$ cat config.mk
export PLATFORM = asap7
export DESIGN_NAME = reg_file_ctrl
export DESIGN_NICKNAME = d
export VERILOG_FILES = /design/src/rtl/reg_file_ctrl.sv
export SDC_FILE = /design/constraint.sdc
export NUM_CORES = 1
export LEC_CHECK = 0
export BUFFER_PORTS_ARGS = -buffer_cell BUFx2_ASAP7_75t_R
export CORE_ASPECT_RATIO = 1.2
export CORE_MARGIN = 1.5
export CORE_UTILIZATION = 36
export CORNER = BC
export DETAILED_ROUTE_END_ITERATION = 8
export MAX_ROUTING_LAYER = M5
export PLACE_DENSITY = 0.8
export SKIP_LAST_GASP = 1
export SYNTH_ARGS = -nofsm -noshare
export SYNTH_HDL_FRONTEND = slang
export SYNTH_SLANG_ARGS = --single-unit
$ cat constraint.sdc
# times in ps, capacitances in fF
create_clock -name CLK -period 160 [get_ports CLK]
set_input_delay 16 -clock CLK [delete_from_list [all_inputs] [get_ports CLK]]
set_output_delay 16 -clock CLK [all_outputs]
set_load 1 [all_outputs]
$ cat src/rtl/reg_file_ctrl.sv
// reg_file_ctrl: command-driven single/burst access controller that is the sole
// driver of an 8-entry register file port. Write beats stream in over a
// valid/ready handshake. Read beats stream out with backpressure. The burst
// address wraps modulo 2^ADDR_WIDTH.
module reg_file_ctrl #(
    parameter int DATA_WIDTH = 16,
    parameter int ADDR_WIDTH = 3
) (
    input  logic                  CLK,
    input  logic                  RST,
    input  logic                  Cmd_Valid,
    output logic                  Cmd_Ready,
    input  logic                  Cmd_Op,
    input  logic [ADDR_WIDTH-1:0] Cmd_Addr,
    input  logic [2:0]            Cmd_Len,
    input  logic                  Wd_Valid,
    input  logic [DATA_WIDTH-1:0] Wd_Data,
    output logic                  Wd_Ready,
    output logic                  Rd_Valid,
    output logic [DATA_WIDTH-1:0] Rd_Data,
    output logic                  Rd_Last,
    input  logic                  Rd_Ready,
    output logic                  Busy,
    output logic                  WrEn,
    output logic                  RdEn,
    output logic [ADDR_WIDTH-1:0] Address,
    output logic [DATA_WIDTH-1:0] WrData,
    input  logic [DATA_WIDTH-1:0] RdData
);

    typedef enum logic [1:0] {
        S_IDLE  = 2'd0,
        S_WRITE = 2'd1,
        S_READ  = 2'd2,
        S_RESP  = 2'd3
    } state_t;

    state_t                state_q, state_d;
    logic [ADDR_WIDTH-1:0] cur_addr_q, cur_addr_d;
    logic [2:0]            beats_left_q, beats_left_d;

    // Next-state logic: command capture, per-beat address/count stepping.
    always_comb begin
        // NOTE: every signal gets a default first so no path leaves it unassigned (no latch).
        state_d      = state_q;
        cur_addr_d   = cur_addr_q;
        beats_left_d = beats_left_q;
        unique case (state_q)
            S_IDLE: begin
                if (Cmd_Valid) begin
                    cur_addr_d   = Cmd_Addr;
                    beats_left_d = Cmd_Len;
                    state_d      = Cmd_Op ? S_READ : S_WRITE;
                end
            end
            S_WRITE: begin
                if (Wd_Valid) begin
                    if (beats_left_q == 3'd0) begin
                        state_d = S_IDLE;
                    end else begin
                        cur_addr_d   = cur_addr_q + ADDR_WIDTH'(1);
                        beats_left_d = beats_left_q - 3'd1;
                    end
                end
            end
            S_READ: begin
                state_d = S_RESP;
            end
            S_RESP: begin
                if (Rd_Ready) begin
                    if (beats_left_q == 3'd0) begin
                        state_d = S_IDLE;
                    end else begin
                        cur_addr_d   = cur_addr_q + ADDR_WIDTH'(1);
                        beats_left_d = beats_left_q - 3'd1;
                        state_d      = S_READ;
                    end
                end
            end
            default: state_d = S_IDLE;
        endcase
    end

    // State registers with synchronous reset that abandons any burst in flight.
    always_ff @(posedge CLK) begin
        // NOTE: state registers use non-blocking assignments so every flop samples pre-edge values.
        if (RST) begin
            state_q      <= S_IDLE;
            cur_addr_q   <= '0;
            beats_left_q <= '0;
        end else begin
            state_q      <= state_d;
            cur_addr_q   <= cur_addr_d;
            beats_left_q <= beats_left_d;
        end
    end

    // Output decode from the registered state; everything is forced low while RST is high
    // so a reset mid-burst cannot produce one last WrEn/RdEn or Rd_Valid.
    always_comb begin
        Cmd_Ready = 1'b0;
        Wd_Ready  = 1'b0;
        Rd_Valid  = 1'b0;
        Rd_Data   = '0;
        Rd_Last   = 1'b0;
        Busy      = 1'b0;
        WrEn      = 1'b0;
        RdEn      = 1'b0;
        Address   = '0;
        WrData    = '0;
        if (!RST) begin
            Busy = (state_q != S_IDLE);
            unique case (state_q)
                S_IDLE: begin
                    Cmd_Ready = 1'b1;
                end
                S_WRITE: begin
                    Wd_Ready = 1'b1;
                    WrEn     = Wd_Valid;
                    Address  = cur_addr_q;
                    WrData   = Wd_Data;
                end
                S_READ: begin
                    RdEn    = 1'b1;
                    Address = cur_addr_q;
                end
                S_RESP: begin
                    Rd_Valid = 1'b1;
                    Rd_Data  = RdData;
                    Rd_Last  = (beats_left_q == 3'd0);
                end
                default: ;
            endcase
        end
    end

endmodule

**Word level (Yosys, flattened, before mapping)**

Index checks and enable logic that the tools add are counted.

- Multiplexer cells: 36
- Add/sub/neg operators: 2
- Reductions and logical operators: 7
- Equal/unequal tests: 7

Operator list:

| operator | number |
|---|---|
| $mux 16 | 4 |
| $mux 3 | 10 |
| $pmux 3 s3 | 2 |
| $mux 1 | 13 |
| $mux 2 | 6 |
| $ne 2x2->1 const B | 4 |
| $pmux 2 s4 | 1 |
| $reduce_and 4->1 | 2 |
| $eq 2x2->1 const B | 2 |
| $add 3x1->3 const B | 1 |
| $logic_not 3->1 | 1 |
| $reduce_bool 3->1 | 1 |
| $sub 3x1->3 const B | 1 |
| $eq 2x1->1 const B | 1 |
| $logic_not 2->1 | 1 |
| $reduce_bool 2->1 | 1 |
| $reduce_or 2->1 | 1 |

- Register bits: 8
- Word-level logic and storage cells: 55
- Output and inout port bits: 42
- Input bits: 44

**Depth between registers and ports, before layout**

Gate-level depths: netlist (run 1).

- Depth after elaboration: 4
- Mapped depth: 6
- Mapped depth without buffers: 4

**Worst setup path after synthesis (run 1)**

No wires, ideal clock.

- Path kind: register to register
- Start: register state_q[0]
- End: register cur_addr_q[0]
- Setup slack: -1.5 ps
- Path buffers: 2
- Library setup time: 10.1 ps
- Clock period less this slack: 161.5 ps
- Required time: 149.9 ps
- Stages on the path, launching flop included: 7
- Arrival: 151.4 ps
- Cell sequence: DFFHQNx1 BUFx6f INVx5 OA211x2 BUFx6f OR4x1 OA211x2

- Longest elaborated chain between the ends: 3
- Elaborated cells on any way between the ends: 9
- Classes of those cells: eq/ne (5); mux (1); reduce/logical (3)

RTL lines:

| element | RTL line | RTL |
|---|---|---|
| start, declared | 38 | `state_t state_q, state_d;` |
| start signal, assigned | 92 | `state_q <= state_d;` |
| $eq 2x2->1, or another cell as far along | 48 | `unique case (state_q)` |
| $ne 2x2->1 (no source line) / $reduce_bool 3->1 (equally long branches) | - |  |
| $reduce_and 4->1 (no source line) | - |  |
| end signal, assigned | 93 | `cur_addr_q <= cur_addr_d;` |
| end, declared | 39 | `logic [ADDR_WIDTH-1:0] cur_addr_q, cur_addr_d;` |

Several ways; a longest one is shown, not always the timed one.
A chain may end at the register's enable or synchronous reset.

**Worst setup path in the final report (run 1)**

Ends and elaborated chain as after synthesis.

==> results of run 1 <==
[metrics by stage]
stage	utilization, %	setup TNS [ps]
floorplan	-	0
global placement	62.5	-8.34
detailed placement	62.5	-20.0
CTS	66.2	-520
global route	68.1	-714
finish	68.1	-476
[critical path: cells and delay by family (launching register included)]
| family | cells | cell delay, ps |
|---|---|---|
| AND/OR/NAND/NOR | 2 | 39 |
| AO/OA/AOI/OAI | 1 | 27 |
| buffers and inverters | 4 | 55 |
| flip-flops | 1 | 52 |
[cells by family (layout without fill, tap and decap cells)]
logic type                count (synthesis)  after routing
buffers and inverters                    17            122
and+or+nand+nor                          63             63
xor gates and xnor gates                  3              3
DFF                                       8              8
AOI/OAI and AO/OA                        22             22
[power groups by stage]
| stage | clock network [mW] | registers [mW] | logic, mW |
|---|---|---|---|
| floorplan | 0 | 0.123 | 0.193 |
| global placement | 0 | 0.123 | 0.281 |
| detailed placement | 0 | 0.124 | 0.282 |
| CTS | 0.0516 | 0.121 | 0.310 |
| global route | 0.0554 | 0.123 | 0.339 |
| finish | 0.0516 | 0.122 | 0.326 |
[final timing paths]
| check | from | endpoint | slack (ps) | depth (start not counted) |
|---|---|---|---|---|
| max | state_q[0]$_SDFFE_PP0P_ | cur_addr_q[0]$_SDFFE_PP0P_ | -14 | 7 |
| min | RST | beats_left_q[1]$_SDFFE_PP0P_ | 3 | 2 |
| max reg2reg | state_q[0]$_SDFFE_PP0P_ | cur_addr_q[0]$_SDFFE_PP0P_ | -14 | 7 |
| min reg2reg | cur_addr_q[2]$_SDFFE_PP0P_ | cur_addr_q[2]$_SDFFE_PP0P_ | 45 | 1 |
[registers in the layout, indices dropped and copies added (netlist names)]
name	flops
beats_left_q	3
cur_addr_q	3
state_q	2
[placed cells by master (no fill, tap or decap), drive strengths merged, types with 2 or more instances in the layout]
cell / instances
OR3: 4
AOI221: 2
OA21: 7
OA211: 5
OAI21: 2
NAND2: 8
DFFHQN: 8
AND3: 20
AND2: 23
AOI211: 2
BUF: 116
AO21: 2
OR4: 2
INV: 6
NOR2: 5
XOR2: 2
[layer usage]
metal | global-route usage [%] | vias to the layer above | share of wire (%)
M7 | - | - | 0
M6 | - | 0 | 0
M5 | 1.67 | 0 | 2.4
M4 | 3.64 | 16 | 18
M3 | 10.1 | 111 | 39
M2 | 16.4 | 721 | 40
M1 | - | 596 | -
[layout make-up]
type | instances | area [um^2] | area share [%]
well taps | 46 | 1.34 | 5.93
repair buffers | 113 | 9.39 | 41.5
flip-flops and latches | 8 | 2.35 | 10.4
clock buffers | 3 | 0.219 | 0.967
inverters | 6 | 0.321 | 1.42
multi-input cells | 88 | 9.00 | 39.8
[repair_timing]
item,CTS,global route
endpoints found under the setup margin,45,47
pin swaps,1,2
cloned,2,2
setup buffers,6,1
resized for setup,11,10
==> results.json, run 1 <==
{
  "period_share_pct": 109,
  "post_drt_wl_per_cell_um": 1.76,
  "design_area_um2": 22.6,
  "leakagePower_nw": 16.0,
  "area_growth_pct": 80.1,
  "overflow": 0,
  "power_density_nw_per_um2": 22100,
  "yosysWarnings": 1,
  "swShare_pct": 35.6,
  "dp_slack_ps": -5.05,
  "grt_first_pass_wirelength_um": 658,
  "clockPowerShare_pct": 10.3,
  "setup_ws_ps": -14.2,
  "wirelength_um": 465,
  "grtUsageTotal_pct": 8.37,
  "combPwrFrac_pct": 65.3,
  "hold_class": "primary input to flip-flop",
  "yosys.area.top_type": "DFFHQNx1",
  "clock-sinks": 8,
  "drcViolationCount": 0,
  "relSlewSlack_pct": 88.5,
  "layout_min_cycle_time_ps": 174,
  "hpwl_um": 370,
  "path_class": "flip-flop to flip-flop",
  "seq_area_frac_synth_pct": 18.6,
  "drive_above_1_share_pct": 72.5,
  "wl_m2_um": 187,
  "yosys.area_share.xor_xnor_pct": 3.83,
  "clock_latency_ps": 28,
  "grt_max_degree": 19,
  "path_cells": "BUFx6f > BUFx3 > BUFx6f > BUFx6f > AND2x2 > OR4x1 > OA211x2",
  "finClkSkew_ps": 1.38,
  "cp-end-kind": "flip-flop",
  "htreeDepth": 1,
  "synth_cell_types": 24,
  "core_um2": 33.2,
  "switchingPower_mw": 0.178,
  "cp_max_fo": 4,
  "synth_seq_cells": 8,
  "m3_length_um": 180,
  "yosys-top-cells-area": "DFFHQNx1, AND2x2, AND3x1",
  "synthSimpleGateAreaFrac_pct": 44.7,
  "clockRootBuffer": "BUFx2",
  "cts_buffers": 3,
  "clk_transition_reported_paths_ps": 12,
  "vias_per_cell": 5.47,
  "power_mw": 0.500,
  "synth_most_common_cell": "AND2x2",
  "crit_path_max_incr_delay_ps": 52,
  "clockBufferDepth": 2,
  "synth_area_um2": 12.6,
  "tightest_slew_ps": 36.8,
  "synth_comb_area_leader": "simple AND/OR/NAND/NOR gates",
  "status": "complete, but fails checks",
  "hold_viol": 0,
  "route.vias.total": 1444,
  "die_x_um": 8.39,
  "synthAdderAreaFrac_pct": 0,
  "drt_pass1_iterations": 3,
  "wl_m4_um": 85,
  "synth_nets": 157,
  "fin_hold_ws_ps": 3.42,
  "crit_arrival_ps": 202,
  "synth.top_cell.area_share_pct": 18.6,
  "gp_congestion": 0.546,
  "dpl.cell_count": 250,
  "nets": 264,
  "place_area_um2": 20.7,
  "ys_top_cells_by_count": "AND2x2, AND3x1, DFFHQNx1, NAND2x1, OA21x2",
  "cp_common_cell": "BUFx6f",
  "rows": 23,
  "die_h_um": 9.47,
  "pwr-share-seq_pct": 24.4,
  "violations": "setup timing",
  "grt_pass1_vias": 1304,
  "cp-start-kind": "flip-flop",
  "cts_tree": "built",
  "cts_hold_buf": 0,
  "avgSynthCellArea_um2": 0.111,
  "drv_cap": 0,
  "stdcell_count": 264,
  "max-vdd-ir-drop_mv": 12.6,
  "antenna_cells": 0,
  "timing.fmax_ghz": 5.74,
  "ioPinCount": 86,
  "setup_viol": 45,
  "cpMaxStageDelayCell": "DFFHQNx2",
  "maxSlewViolCount": 0,
  "crit_required_ps": 187,
  "n_fill_cell": 174,
  "io_buffers": 85,
  "grt_setup_unrepaired": "true",
  "synth_async_sr_flop_share_pct": 0,
  "drt_iter0_markers": 8,
  "dieArea_um2": 79.4,
  "start_util_pct": 37.8,
  "ant_nets": 0,
  "p_int_mw": 0.322,
  "ys.flop_type": "DFFHQNx1",
  "synthCells": 113,
  "synth-compound-area-share_pct": 21.7
}
Note: power is estimated with default switching activity, not from simulation.
==> inputs of run 2 (changes only) <==
--- a/config.mk
+++ b/config.mk
@@ -7,12 +7,13 @@
 export LEC_CHECK = 0
 export BUFFER_PORTS_ARGS = -buffer_cell BUFx2_ASAP7_75t_R
 export CORE_ASPECT_RATIO = 1.2
-export CORE_MARGIN = 1.5
+export CORE_MARGIN = 1
 export CORE_UTILIZATION = 36
 export CORNER = BC
 export DETAILED_ROUTE_END_ITERATION = 8
 export MAX_ROUTING_LAYER = M5
-export PLACE_DENSITY = 0.8
+export PLACE_DENSITY = 0.86
+export REMOVE_ABC_BUFFERS = 1
 export SKIP_LAST_GASP = 1
 export SYNTH_ARGS = -nofsm -noshare
 export SYNTH_HDL_FRONTEND = slang
==> run 2 against run 1 <==
Against the previous run: the flow still finishes with violations (setup timing); global-route usage rose by 3.8 points; via count grew 6.4%; critical path depth decreased by 2; fmax is 6.2% lower; routed wire length rose by 17%.
==> results.json, run 2 (synthesized netlist as in run 1, its figures left out) <==
{
  "clk_transition_reported_paths_ps": 13,
  "die_h_um": 8.47,
  "path_class": "flip-flop to output pin",
  "drt_pass1_iterations": 2,
  "maxSlewViolCount": 0,
  "cp-start-kind": "flip-flop",
  "nets": 272,
  "cp_max_fo": 3,
  "drcViolationCount": 0,
  "io_buffers": 85,
  "rows": 23,
  "violations": "setup timing",
  "crit_arrival_ps": 170,
  "cts_hold_buf": 0,
  "core_um2": 33.2,
  "clock-sinks": 8,
  "vias_per_cell": 5.65,
  "clockBufferDepth": 2,
  "worstReg2RegStart": "state_q[0]$_SDFFE_PP0P_",
  "drt_iter0_markers": 41,
  "fin_hold_ws_ps": 6.13,
  "hold_viol": 0,
  "grt_setup_unrepaired": "true",
  "wirelength_um": 545,
  "relSlewSlack_pct": 88.1,
  "route.vias.total": 1537,
  "grt_pass1_vias": 1498,
  "leakagePower_nw": 21.3,
  "layout_common_cells": "BUFx2, BUFx6f, BUFx3",
  "cts_tree": "built",
  "min-delay-start": "RST",
  "place_area_um2": 20.6,
  "cts_buffers": 3,
  "grt_first_pass_wirelength_um": 715,
  "htreeDepth": 1,
  "cp-end-kind": "output pin",
  "grtUsageTotal_pct": 12.2,
  "clockRootBuffer": "BUFx2",
  "crit_required_ps": 144,
  "hpwl_um": 330,
  "finClkSkew_ps": 1.72,
  "hold_class": "primary input to flip-flop",
  "max-vdd-ir-drop_mv": 12.5,
  "dp_slack_ps": -4.71,
  "die_x_um": 7.39,
  "ant_nets": 0,
  "fin_util_pct": 79.6,
  "design_area_um2": 26.4,
  "totalNegativeSetupSlack_ps": -982,
  "layout_min_cycle_time_ps": 186,
  "grt_max_degree": 10,
  "period_share_pct": 116,
  "area_growth_pct": 111,
  "overflow": 0,
  "crit_start": "state_q[0]$_SDFFE_PP0P_",
  "setup_viol": 49,
  "setup_ws_ps": -25.8,
  "start_util_pct": 37.8,
  "status": "complete, but fails checks",
  "drv_cap": 0,
  "reg_top3": "beats_left_q x3, cur_addr_q x3, state_q x2",
  "power_density_nw_per_um2": 22000,
  "dieArea_um2": 62.6,
  "ioPinCount": 86,
  "timing.fmax_ghz": 5.38,
  "gp_congestion": 0.585,
  "post_drt_wl_per_cell_um": 2.00,
  "mostFrequentLayoutCell": "BUFx2",
  "clock_latency_ps": 28,
  "drive_above_1_share_pct": 74.8,
  "tightest_slew_ps": 38.1,
  "antenna_cells": 0
}
run 2: metal layers:
metal  track usage, %  routed length [um]
M4               5.89                  85
M2               18.9                 180
M7                  -                   0
M6                  -                   0
M5               1.66                  10
M3               19.3                 269
run 2: timing repair:
action,in CTS,in global routing
gates resized for setup,62,34
setup buffers,9,5
cloned,7,1
pin swaps,6,12
setup endpoints to repair,42,49
run 2: stage by stage:
step                instances  power, mW
detailed placement        248      0.402
global placement          248      0.400
global route              272      0.594
CTS                       267      0.538
finish                    272      0.580
floorplan                 102      0.295
run 2: power by group:
part	leakage [nW]	switching (mW)	internal, mW	total (mW)
sequential	1.33	0.0177	0.104	0.122
clock	0.130	0.0283	0.0252	0.0535
combinational	19.8	0.159	0.245	0.405
total	21.3	0.205	0.375	0.580
run 2: area by class of cell:
type	instances	area (um^2)
timing repair buffer	121	12.0
multi-input combinational	88	10.2
fill	137	6.77
inverter	6	0.321
clock buffer	3	0.219
sequential	8	2.35
tap	46	1.34
run 2: final timing paths:
check	cells past startpoint	slack, ps	to
max	5	-26	Address[0]
max reg2reg	7	-21	beats_left_q[0]$_SDFFE_PP0P_
min reg2reg	1	44	cur_addr_q[2]$_SDFFE_PP0P_
min	2	6	beats_left_q[2]$_SDFFE_PP0P_
run 2: critical path: stages, from the launching register on:
cell,delay (ps)
DFFHQNx2,52
BUFx6f,18
BUFx6f,12
XOR2x2,26
AND3x1,19
BUFx3,13
